## src/rtl/fifo_pkg.sv

```systemverilog
// Shared types and constants for the parameterised FIFO controller.
// Optional build macro used by param_fifo_ctrl: FIFO_STATS_EN (adds max_level).
package fifo_pkg;

  localparam int DEF_DATA_W = 8;
  localparam int DEF_DEPTH  = 16;

  // Bits needed to hold values 0..n-1; never returns less than 1.
  function automatic int width_for(input int n);
    return (n <= 2) ? 1 : $clog2(n);
  endfunction

  typedef struct packed {
    logic full;
    logic empty;
    logic almost_full;
    logic almost_empty;
    logic over_flow;
    logic under_flow;
  } fifo_status_t;

endpackage

```

## src/rtl/fifo_dpram.sv

```systemverilog
// Simple dual-port RAM: one synchronous write port, one registered read port.
// The array itself is never reset; only the read data register is.
module fifo_dpram
  import fifo_pkg::*;
#(
  parameter  int DATA_W = DEF_DATA_W,
  parameter  int DEPTH  = DEF_DEPTH,
  localparam int ADDR_W = width_for(DEPTH)
) (
  input  logic              clk,
  input  logic              rst_n,
  input  logic              we,
  input  logic [ADDR_W-1:0] waddr,
  input  logic [DATA_W-1:0] wdata,
  input  logic              re,
  input  logic [ADDR_W-1:0] raddr,
  output logic [DATA_W-1:0] rdata
);

  logic [DATA_W-1:0] mem [DEPTH];

  // Storage write port.
  always_ff @(posedge clk) begin
    if (we) mem[waddr] <= wdata;
  end

  // Registered read port; holds its value when no read is requested.
  always_ff @(posedge clk or negedge rst_n) begin
    if (!rst_n)  rdata <= '0;
    else if (re) rdata <= mem[raddr];
  end

endmodule

```

## src/rtl/param_fifo_ctrl.sv

```systemverilog
// Parameterised synchronous FIFO: pointer/count control around fifo_dpram.
// Flags are registered from the next-state count so they move with the transfer.
// Build macro FIFO_STATS_EN adds the max_level high-water mark output.
module param_fifo_ctrl
  import fifo_pkg::*;
#(
  parameter  int DATA_W    = DEF_DATA_W,
  parameter  int DEPTH     = DEF_DEPTH,
  parameter  int AF_THRESH = DEPTH - 2,
  parameter  int AE_THRESH = 2,
  localparam int ADDR_W    = width_for(DEPTH),
  localparam int CNT_W     = width_for(DEPTH + 1)
) (
  input  logic              clk,
  input  logic              rst_n,
  input  logic              flush,
  input  logic              wr_en,
  input  logic [DATA_W-1:0] din,
  input  logic              rd_en,
  output logic [DATA_W-1:0] dout,
  output logic              rd_valid,
  output logic              full,
  output logic              empty,
  output logic              almost_full,
  output logic              almost_empty,
  output logic [CNT_W-1:0]  count,
  output logic              over_flow,
  output logic              under_flow,
  output logic              err_sticky
`ifdef FIFO_STATS_EN
  ,
  output logic [CNT_W-1:0]  max_level
`endif
);

  if (AF_THRESH < 0 || AF_THRESH > DEPTH) begin : g_bad_af
    $error("param_fifo_ctrl: AF_THRESH must lie in 0..DEPTH");
  end
  if (AE_THRESH < 0 || AE_THRESH >= DEPTH) begin : g_bad_ae
    $error("param_fifo_ctrl: AE_THRESH must lie in 0..DEPTH-1");
  end

  logic [ADDR_W-1:0] wr_ptr, rd_ptr;
  logic [CNT_W-1:0]  count_q, count_nxt;
  fifo_status_t      stat_q, stat_nxt;
  logic              rd_valid_q, err_q;
  logic              wr_acc, rd_acc, wr_rej, rd_rej;

  // Accept/reject decode; flush swallows both requests without error pulses.
  always_comb begin
    wr_acc = wr_en && !stat_q.full  && !flush;
    rd_acc = rd_en && !stat_q.empty && !flush;
    wr_rej = wr_en &&  stat_q.full  && !flush;
    rd_rej = rd_en &&  stat_q.empty && !flush;
  end

  // Next occupancy and the flags derived from it.
  always_comb begin
    if (flush) count_nxt = '0;
    else       count_nxt = count_q + CNT_W'(wr_acc) - CNT_W'(rd_acc);
    stat_nxt.full         = (count_nxt == CNT_W'(DEPTH));
    stat_nxt.empty        = (count_nxt == '0);
    stat_nxt.almost_full  = (count_nxt >= CNT_W'(AF_THRESH));
    stat_nxt.almost_empty = (count_nxt <= CNT_W'(AE_THRESH));
    stat_nxt.over_flow    = wr_rej;
    stat_nxt.under_flow   = rd_rej;
  end

  // Pointers, count, flags and error state.
  always_ff @(posedge clk or negedge rst_n) begin
    if (!rst_n) begin
      wr_ptr     <= '0;
      rd_ptr     <= '0;
      count_q    <= '0;
      stat_q     <= '{full: 1'b0, empty: 1'b1, almost_full: 1'b0,
                      almost_empty: 1'b1, over_flow: 1'b0, under_flow: 1'b0};
      rd_valid_q <= 1'b0;
      err_q      <= 1'b0;
    end else begin
      count_q    <= count_nxt;
      stat_q     <= stat_nxt;
      rd_valid_q <= rd_acc;
      if (flush) begin
        wr_ptr <= '0;
        rd_ptr <= '0;
        err_q  <= 1'b0;
      end else begin
        if (wr_acc) wr_ptr <= (wr_ptr == ADDR_W'(DEPTH - 1)) ? '0 : wr_ptr + ADDR_W'(1);
        if (rd_acc) rd_ptr <= (rd_ptr == ADDR_W'(DEPTH - 1)) ? '0 : rd_ptr + ADDR_W'(1);
        if (wr_rej || rd_rej) err_q <= 1'b1;
      end
    end
  end

`ifdef FIFO_STATS_EN
  logic [CNT_W-1:0] max_q;

  // High-water mark of occupancy since the last reset or flush.
  always_ff @(posedge clk or negedge rst_n) begin
    if (!rst_n)                 max_q <= '0;
    else if (flush)             max_q <= '0;
    else if (count_nxt > max_q) max_q <= count_nxt;
  end

  assign max_level = max_q;
`endif

  // A read address never collides with an accepted write: rd_ptr == wr_ptr only
  // when empty (read rejected) or full (write rejected).
  fifo_dpram #(
    .DATA_W (DATA_W),
    .DEPTH  (DEPTH)
  ) u_ram (
    .clk   (clk),
    .rst_n (rst_n),
    .we    (wr_acc),
    .waddr (wr_ptr),
    .wdata (din),
    .re    (rd_acc),
    .raddr (rd_ptr),
    .rdata (dout)
  );

  assign count        = count_q;
  assign full         = stat_q.full;
  assign empty        = stat_q.empty;
  assign almost_full  = stat_q.almost_full;
  assign almost_empty = stat_q.almost_empty;
  assign over_flow    = stat_q.over_flow;
  assign under_flow   = stat_q.under_flow;
  assign rd_valid     = rd_valid_q;
  assign err_sticky   = err_q;

endmodule

```

## config.mk

```make
export PLATFORM = ihp-sg13g2
export DESIGN_NAME = param_fifo_ctrl
export DESIGN_NICKNAME = d
export VERILOG_FILES = /design/src/rtl/fifo_pkg.sv /design/src/rtl/fifo_dpram.sv /design/src/rtl/param_fifo_ctrl.sv
export SDC_FILE = /design/constraint.sdc
export NUM_CORES = 1
export LEC_CHECK = 0
export BUFFER_PORTS_ARGS = -buffer_cell sg13g2_buf_2
export CORE_AREA = 22 22 192 195
export DETAILED_ROUTE_END_ITERATION = 8
export DIE_AREA = 0 0 214 217
export PLACE_DENSITY = 0.69
export SETUP_SLACK_MARGIN = 0.15
export SYNTH_ARGS = -nofsm -noshare
export SYNTH_HDL_FRONTEND = slang
export SYNTH_SLANG_ARGS = --single-unit
```

## constraint.sdc

```tcl
create_clock -name clk -period 1.8 [get_ports clk]
set_clock_uncertainty 0.2 [all_clocks]
set_input_delay 0.45 -clock clk [delete_from_list [all_inputs] [get_ports clk]]
set_output_delay 0.45 -clock clk [all_outputs]
set_load 0.005 [all_outputs]
```

Word-level counts from Yosys, hierarchy flattened:

Memories as Yosys holds them, arrays and structs flattened. A register that Yosys moved wholly into a read port is not among the register bits.
Cells that the tools add are included.

* add/sub/neg operators: 4
* order comparisons: 2
* equal/unequal tests: 3
* muxes and demuxes: 11
* reductions and logical operators: 17

Operator list (number)
* $mux 4: 6
* $add 4x1->4 const B: 2
* $eq 4x4->1 const B: 2
* $logic_and 1x1->1: 8
* $reduce_bool 2->1: 3
* $add 5x1->5: 1
* $eq 5x5->1 const B: 1
* $ge 5x4->1 const B: 1
* $le 5x2->1 const B: 1
* $logic_not 5->1: 1
* $mux 5: 1
* $sub 5x1->5: 1
* $logic_not 1->1: 4
* $mux 1: 4
* $logic_or 1x1->1: 1

* register bits: 21
* memory bits (writable): 128
* input bits: 13
* logic and storage cells: 49
* memories: 1

Memory list
* u_ram.mem: depth 16, width 8, rd ports 1, clocked after Yosys merged registers in 1, wr ports 1, line fifo_dpram.sv:20 `logic [DATA_W-1:0] mem [DEPTH];`

Longest topological paths before layout:

Gate-level depths: netlist of run 1.

* word-level depth: 7
* depth in mapped cells: 9
* depth with buffers taken out: 6

By module:

A second synthesis of run 1 with hierarchy kept.

* cell total of the unflattened synthesis: 565
* area, all modules: 13838.2 sq um

By module, submodules not included
* fifo_dpram: instances 1, cells each 443, area each 11786.2 sq um
* param_fifo_ctrl: instances 1, cells each 122, area each 2052.0 sq um

Worst setup path after synthesis of run 1:

Ideal clock, no wire load.

* path type: in2reg
* start point: input wr_en
* end point: memory u_ram.mem[12][0] (netlist name)
* library setup time: 122 ps
* data arrival time: 1175 ps
* path slack: 303 ps
* stages on the path: 6
* buffers on the path: 1
* cell sequence: nor2b_2 > nand3b_1 > or2_1 > nor2b_2 > buf_8 > mux2_1

* longest elaborated chain between the ends: 4

RTL lines
* from (decl): line param_fifo_ctrl.sv:17 `input logic wr_en,`
* $logic_and 1x1->1 (2 in a row): line param_fifo_ctrl.sv:51 `wr_acc = wr_en && !stat_q.full && !flush;`
* $mux 1: line fifo_dpram.sv:24 `if (we) mem[waddr] <= wdata;`
* $mux 1 (not written as such): line fifo_dpram.sv:24
* to (decl): line fifo_dpram.sv:20

Every way passes these cells.

Final worst setup path of run 1:

* start point: register count_q[1], in the netlist count[1]
* end point: output count[1]

RTL lines
* from (decl): line param_fifo_ctrl.sv:44 `logic [CNT_W-1:0] count_q, count_nxt;`
* from (signal assigned): line param_fifo_ctrl.sv:80 `count_q <= count_nxt;`
* to (decl): line param_fifo_ctrl.sv:26 `output logic [CNT_W-1:0] count,`

No word-level cell between the ends.

==> results of run 1 <==
-- synthesized netlist by cell type --
cell / number
buf_2: 19
and3_1: 2
nor2_1: 18
and2_1: 6
nor2b_2: 5
a22oi_1: 25
and4_1: 1
nor2_2: 2
nand2b_1: 37
nor2b_1: 6
nand2_1: 21
buf_4: 9
mux4_1: 16
or2_1: 7
dfrbpq_1: 157
xor2_1: 8
a21oi_2: 1
nor3_1: 7
a221oi_1: 2
a21oi_1: 5
tiehi: 1
mux2_1: 138
buf_1: 29
or4_1: 1
nand4_1: 2
o21ai_1: 34
nor4_2: 3
nand3b_1: 1
inv_1: 8
or3_1: 1
nor4_1: 1
nand3_1: 14
xnor2_1: 4
nand2_2: 1
buf_8: 5
-- kinds of logic (layout without fill, tap and decap cells) --
family          after synthesis  count (layout)  share of synthesized area (%)
simple gates                136             136                           9.24
mux                         154             154                           22.9
buf+inv                      70             157                           4.97
flops                       157             157                           56.6
compound gates               67              67                           4.92
xor+xnor                     12              12                           1.28
other cells                   1             128                         0.0534
-- per-layer routing --
layer / vias up / share of wire, %
Metal2: 2163 / 55
Metal1: 2539 / -
Metal4: 0 / 1.7
Metal5: - / 0
Metal3: 64 / 43
-- cell type report --
type	count	share of cell area, %
multi-input cells	369	32.1
clock buffers	49	9.27
repair buffers	97	5.14
tie cells	128	5.72
inverters	8	0.268
clock inverters	3	0.101
flip-flops and latches	157	47.4
-- metrics by stage --
step / util, % / setup WS (ps) / power, mW / std cells / hold slack (ps)
3_3_place_gp: 50.9 / 39.8 / 6.39 / 759 / 96.1
2_1_floorplan: - / 303 / 6.11 / 724 / 64.3
5_1_grt: 56.2 / 203 / 10.5 / 811 / 46.7
6_report: 56.2 / 281 / 10.2 / 811 / 62.9
3_5_place_dp: 50.9 / 9.52 / 6.43 / 759 / 91.4
4_1_cts: 56.2 / 201 / 10.2 / 811 / 45.9
-- worst paths after layout --
| check | start | depth (start not counted) | end |
|---|---|---|---|
| worst max-delay path | count[1] | 2 | count[1] |
| min in group asynchronous | rst_n | 1 | u_ram.rdata[5] |
| max in group asynchronous | rst_n | 2 | u_ram.rdata[3] |
| worst min register to register | empty | 1 | under_flow |
| worst max register to register | rd_ptr[0] | 5 | u_ram.rdata[3] |
| worst min-delay path | rd_en | 3 | under_flow |
-- state kept, by name, indices dropped and copies added (netlist names) --
register and count:
u_ram.rdata 8, almost_empty 1, count 5, rd_valid 1, wr_ptr 4, almost_full 1
under_flow 1, over_flow 1, empty 1, rd_ptr 4, full 1, err_sticky 1
u_ram.mem 128
-- worst max-delay path: stages, from the launching register on --
cell,delay (ps)
dfrbpq_1,240
buf_2,160
buf_2,100
-- cells in the final DEF, fill, tap and decap left out, types with 18 or more instances in the layout --
cell type  instances
nor2_1            18
o21ai_1           34
buf_1             44
buf_8             35
a22oi_1           25
nand2_1           21
dfrbpq_1         157
mux2_1           138
tiehi            128
nand2b_1          37
buf_2             50
-- power groups by stage --
stage          combinational (mW)  sequential, mW  clock, mW
3_3_place_gp                0.914            5.48          0
4_1_cts                     0.937            5.46       3.84
3_5_place_dp                0.928            5.50          0
2_1_floorplan               0.693            5.42          0
6_report                    0.931            5.46       3.81
5_1_grt                      1.03            5.49       3.99
==> qor.csv, run 1 <==
stage;metric;value;unit
outcome;status;finished, violations left;
outcome;failing checks;max-fanout violations;
synthesis;Yosys top cell by area;dfrbpq_1;
cells_and_area;share of cells above drive strength 1;14.1;%
sta;pins over their fanout limit;1;
die;num tapcells;0;
die;die width;214;um
drt;wire per inst;29.6;um
sta;RSZ-0062 raised after global routing;no;
sta;Final setup viols;0;
global_routing;grt total ovfl;0;
cells_and_area;final instance area;16200;um^2
sta;setup TNS;0;ps
sta;min cycle time layout;1520;ps
cts;clock root buffer;buf_8;
power;sw power;1.76;mW
setup_path;Critical Path AT;870;ps
cts;clk buf depth;3;
cts;Post-CTS Resized;0;
cts;CTS Buf Count;49;
drt;wl on Metal2;13300;um
global_routing;vias in the first global route;5165;
cts;Num Clock Sinks;157;
global_routing;first-pass GRT wire length;37000;um
synthesis;register area share after synthesis;56.6;%
power;Comb pwr share;9.1;%
setup_path;nature of the critical path endpoint;primary output;
power;Sw Share;17.3;%
power;clock network power share;37.3;%
sta;Slew @ Worst Pin;390;ps
cts;Post-CTS Setup Inserts;0;
placed_design;RD Place Congestion;0.500;
global_routing;Metal4 Resource Use GR;0.0472;%
die;# IOs;34;
setup_path;CP Launch Type;flop;
global_routing;GR peak layer;Metal2;
die;Die H;217;um
sta;Final Max Slew Viols;0;
synthesis;Cells after Synth;597;
die;core area;28900;um^2
synthesis;post-synth cell types;35;
cells_and_area;Fill cells;1461;
setup_path;CP required;1150;ps
power;static leakage;905;nW
drt;remaining antenna violation count;0;
drt;vias per cell;5.88;
setup_path;class of the most critical setup path;flop to primary output;
sta;Max-slew headroom;84.5;%
die;site row count;45;
drt;wire length on Metal4;401;um
drt;Via Count;4766;
drt;initial drt markers;286;
global_routing;Metal2 Track Usage GR;18.0;%
synthesis;Synth Area per Inst;22.8;um^2
cts;worst skew pair latency;380;ps
cells_and_area;fin nets;823;
global_routing;Total GRT Usage;7.10;%
power;sequential power share;53.5;%
synthesis;Seq cells post-synth;157;
power;internal power component;8.44;mW
cells_and_area;Area Growth Syn to Fin;19.5;%
drt;drt drc;0;
power;Max VDD drop;6170;uV
drt;DR WL Metal3;10300;um
synthesis;largest cells by area after synthesis;dfrbpq_1, mux2_1, mux4_1;
placed_design;placed cell area;14700;um^2
job;Max Cap Violations;0;
drt;Pre-antenna DRT Iters;5;
sta;crit share post-route;84.4;%
synthesis;warnings from Yosys;1;
die;die area;46400;um^2
cells_and_area;Multi-input gate area;5210;um^2
global_routing;grt Metal3 use;11.0;%
cts;CTS clk-pin slew, worst paths;20;ps
power;power density cells;628;nW/um^2
drt;WL final;24000;um
sta;Fin. Hold Viols;0;
global_routing;largest net degree at the start of global routing;17;
cells_and_area;FF+latch area;7690;um^2
setup_path;maximum fanout along the worst path;7;
sta;fmax;658;MHz
cells_and_area;# diodes;0;
cts;CTS tree;built;
hold_path;Worst Hold Class;primary input to flop;
cts;H-tree depth;5;
cts;CTS hold repair buffers;0;
placed_design;IO buf count;33;
synthesis;proportion of netlist area held by the largest area contributor;56.6;%
placed_design;post-DP HPWL;17200;um
global_routing;antenna violations before repair;0;
setup_path;flop2flop setup slack;340;ps
synthesis;Syn Std Cell Area;13600;um^2
die;Initial Util;47.0;%
No activity file was read; power rests on OpenSTA's default activity.
==> run 2, diff against run 1 <==
--- a/config.mk
+++ b/config.mk
@@ -9,7 +9,7 @@
 export CORE_AREA = 22 22 192 195
 export DETAILED_ROUTE_END_ITERATION = 8
 export DIE_AREA = 0 0 214 217
-export PLACE_DENSITY = 0.69
+export PLACE_DENSITY = 0.72
 export SETUP_SLACK_MARGIN = 0.15
 export SYNTH_ARGS = -nofsm -noshare
 export SYNTH_HDL_FRONTEND = slang
==> constraint.sdc (replaced) <==
create_clock -name clk -period 1.3 [get_ports clk]
set_clock_uncertainty 0.2 [all_clocks]
set_input_delay 0.325 -clock clk [delete_from_list [all_inputs] [get_ports clk]]
set_output_delay 0.325 -clock clk [all_outputs]
set_load 0.005 [all_outputs]
==> run 2 against run 1 <==
Effect of this change: the run still ends with max-fanout violations unresolved; sequential power rose by 38%; critical path depth up 4; register-to-register slack worse by 330 ps; die area is the same; combinational power is 92% higher; power up 43%; cell area rose by 11%; setup slack worse by 270 ps; flip-flop and latch count is the same; critical path type is now flop to flop.
==> qor.csv, run 2 (synthesis results as in run 1) <==
stage;metric;value;unit;change
drt;Pre-antenna DRT Iters;4;;-1
setup_path;worst path cell trace;nor2b_2, buf_8, xor2_1, a21oi_1, or3_1, a21oi_2;;
cts;Num Clock Sinks;157;;unchanged
global_routing;first-pass GRT wire length;38500;um;+4.1%
job;Max Cap Violations;0;;unchanged
drt;WL final;25300;um;+5.4%
outcome;failing checks;max-fanout violations;;
cells_and_area;share of cells above drive strength 1;24.1;%;+10 points
sta;pins over their fanout limit;1;;unchanged
global_routing;grt total ovfl;0;;unchanged
placed_design;dpl cells;795;;+4.7%
sta;Max-slew headroom;90.9;%;+6.4 points
cells_and_area;final non-filler cell total;906;;+12%
placed_design;RD Place Congestion;0.456;;-8.9%
placed_design;IO buf count;33;;unchanged
die;num tapcells;0;;unchanged
setup_path;CP Launch Type;flop;;
power;static leakage;847;nW;-6.4%
sta;Fin. Hold Viols;0;;unchanged
outcome;status;finished, violations left;;
drt;Via Count;5236;;+9.9%
setup_path;Critical Path AT;1340;ps;+470 ps
placed_design;post-DP HPWL;17300;um;+0.52%
drt;drt drc;0;;unchanged
setup_path;maximum fanout along the worst path;5;;-2
cts;H-tree depth;5;;unchanged
global_routing;antenna violations before repair;0;;unchanged
die;die width;214;um;unchanged
cells_and_area;commonest non-fill, non-tap cells in the layout;dfrbpq_1, mux2_1, tiehi;;
cts;clk buf depth;3;;unchanged
cells_and_area;Top reg by flops;u_ram.mem;;
setup_path;class of the most critical setup path;flop to flop;;
die;die area;46400;um^2;unchanged
setup_path;nature of the critical path endpoint;flop;;
global_routing;Total GRT Usage;7.25;%;+0.15 points
cts;clock root buffer;buf_8;;
sta;fmax;774;MHz;
die;Die H;217;um;unchanged
cells_and_area;fin nets;918;;+12%
cells_and_area;Area Growth Syn to Fin;32.2;%;
drt;initial drt markers;246;;-14%
sta;Slew @ Worst Pin;229;ps;-161 ps
sta;Final Max Slew Viols;0;;unchanged
hold_path;Worst Hold Class;primary input to flop;;
cts;CTS tree;built;;
die;core area;28900;um^2;unchanged
global_routing;vias in the first global route;5554;;+7.5%
power;power density cells;815;nW/um^2;+30%
sta;Final setup viols;0;;unchanged
sta;min cycle time layout;1290;ps;
global_routing;largest net degree at the start of global routing;17;;unchanged
sta;RSZ-0062 raised after global routing;yes;;
drt;remaining antenna violation count;0;;unchanged
sta;crit share post-route;99.4;%;
cts;CTS Buf Count;49;;unchanged
power;Max VDD drop;8250;uV;+34%
drt;vias per cell;5.78;;-1.7%
setup_path;CP required;1350;ps;+200 ps
die;site row count;45;;unchanged
cts;CTS clk-pin slew, worst paths;30;ps;about the same
die;# IOs;34;;unchanged
die;Initial Util;47.0;%;unchanged
cts;worst skew pair latency;370;ps;about the same
cells_and_area;commonest non-fill, non-tap cell in the layout;dfrbpq_1;;
drt;wire per inst;27.9;um;-5.6%
cells_and_area;max reg flops;128;;unchanged
sta;final worst slack;7.62;ps;-273 ps
setup_path;slowest cell on the critical path;dfrbpq_2;;
setup_path;Slowest Stage Delay on Critical Path;200;ps;-40 ps
placed_design;worst slack, placed;-304;ps;-313 ps
cells_and_area;# diodes;0;;unchanged
run 2: cell count changes in the layout (fill, tap and decap cells not counted), moves of 4 or more:
cell | previous run | this run
nor2_2 | 2 | 7
nor2_1 | 18 | 13
buf_16 | 16 | 20
buf_1 | 44 | 86
buf_8 | 35 | 75
dfrbpq_1 | 157 | 140
nand2_1 | 21 | 9
nor2b_1 | 6 | 2
dfrbpq_2 | 0 | 17
nand2_2 | 1 | 13
nor2b_2 | 5 | 9
run 2: layout make-up:
cell class | instances | area, um^2
clock buffer | 49 | 1500
clock inverter | 3 | 16.3
fill | 1313 | 10900
inverter | 8 | 52.6
multi-input combinational | 369 | 5350
sequential | 157 | 7720
tie | 128 | 929
timing repair buffer | 192 | 2380
run 2: per-layer routing:
metal | wire [um] | GRT usage, %
Metal5 | 0 | 0
Metal4 | 606 | 0.217
Metal3 | 10100 | 10.7
Metal2 | 14600 | 19.0
run 2: per-stage QoR:
stage | area (um^2) | setup TNS [ps] | util [%] | hold slack [ps] | total power, mW
detailed placement | 15200 | -27120 | 52.7 | 88.9 | 8.96
CTS | 17600 | 0 | 60.8 | 10.9 | 14.5
global placement | 15200 | -24500 | 52.7 | 79.3 | 8.90
finish | 18000 | 0 | 62.1 | 25.3 | 14.6
global route | 18000 | -371 | 62.1 | 6.97 | 15.0
floorplan | 14600 | -1920 | - | 64.3 | 8.48
run 2: what timing repair did:
item / CTS / global route
pin swaps: 18 / 20
hold endpoints to repair: 5 / 0
gates resized for setup: 81 / 38
hold buffers: 3 / 0
setup buffers: 42 / 14
setup endpoints to repair: 171 / 170
gates cloned: 0 / 0
run 2: worst max-delay path: cells and delay by family (launching register included):
family                 cells  cell delay [ps]
AND/OR/NAND/NOR            2              290
flip-flops                 1              200
XOR/XNOR                   1              160
AO/OA/AOI/OAI              2              190
buffers and inverters      1              120
run 2: worst paths after layout:
kind	start	end	slack, ps	cells past startpoint
worst max-delay path	full	full	8	6
worst min-delay path	din[4]	u_ram.mem[11][4]	30	2
worst max register to register	full	full	8	6
worst min register to register	u_ram.mem[7][2]	u_ram.mem[7][2]	110	1
max in group asynchronous	rst_n	almost_empty	230	3
min in group asynchronous	rst_n	full	370	2
run 2: report_power, final:
part           switching, mW  total (mW)  internal [mW]
Combinational          0.729        1.79           1.06
Sequential             0.224        7.56           7.34
Clock                   1.62        5.27           3.65
Total                   2.57        14.6           12.1
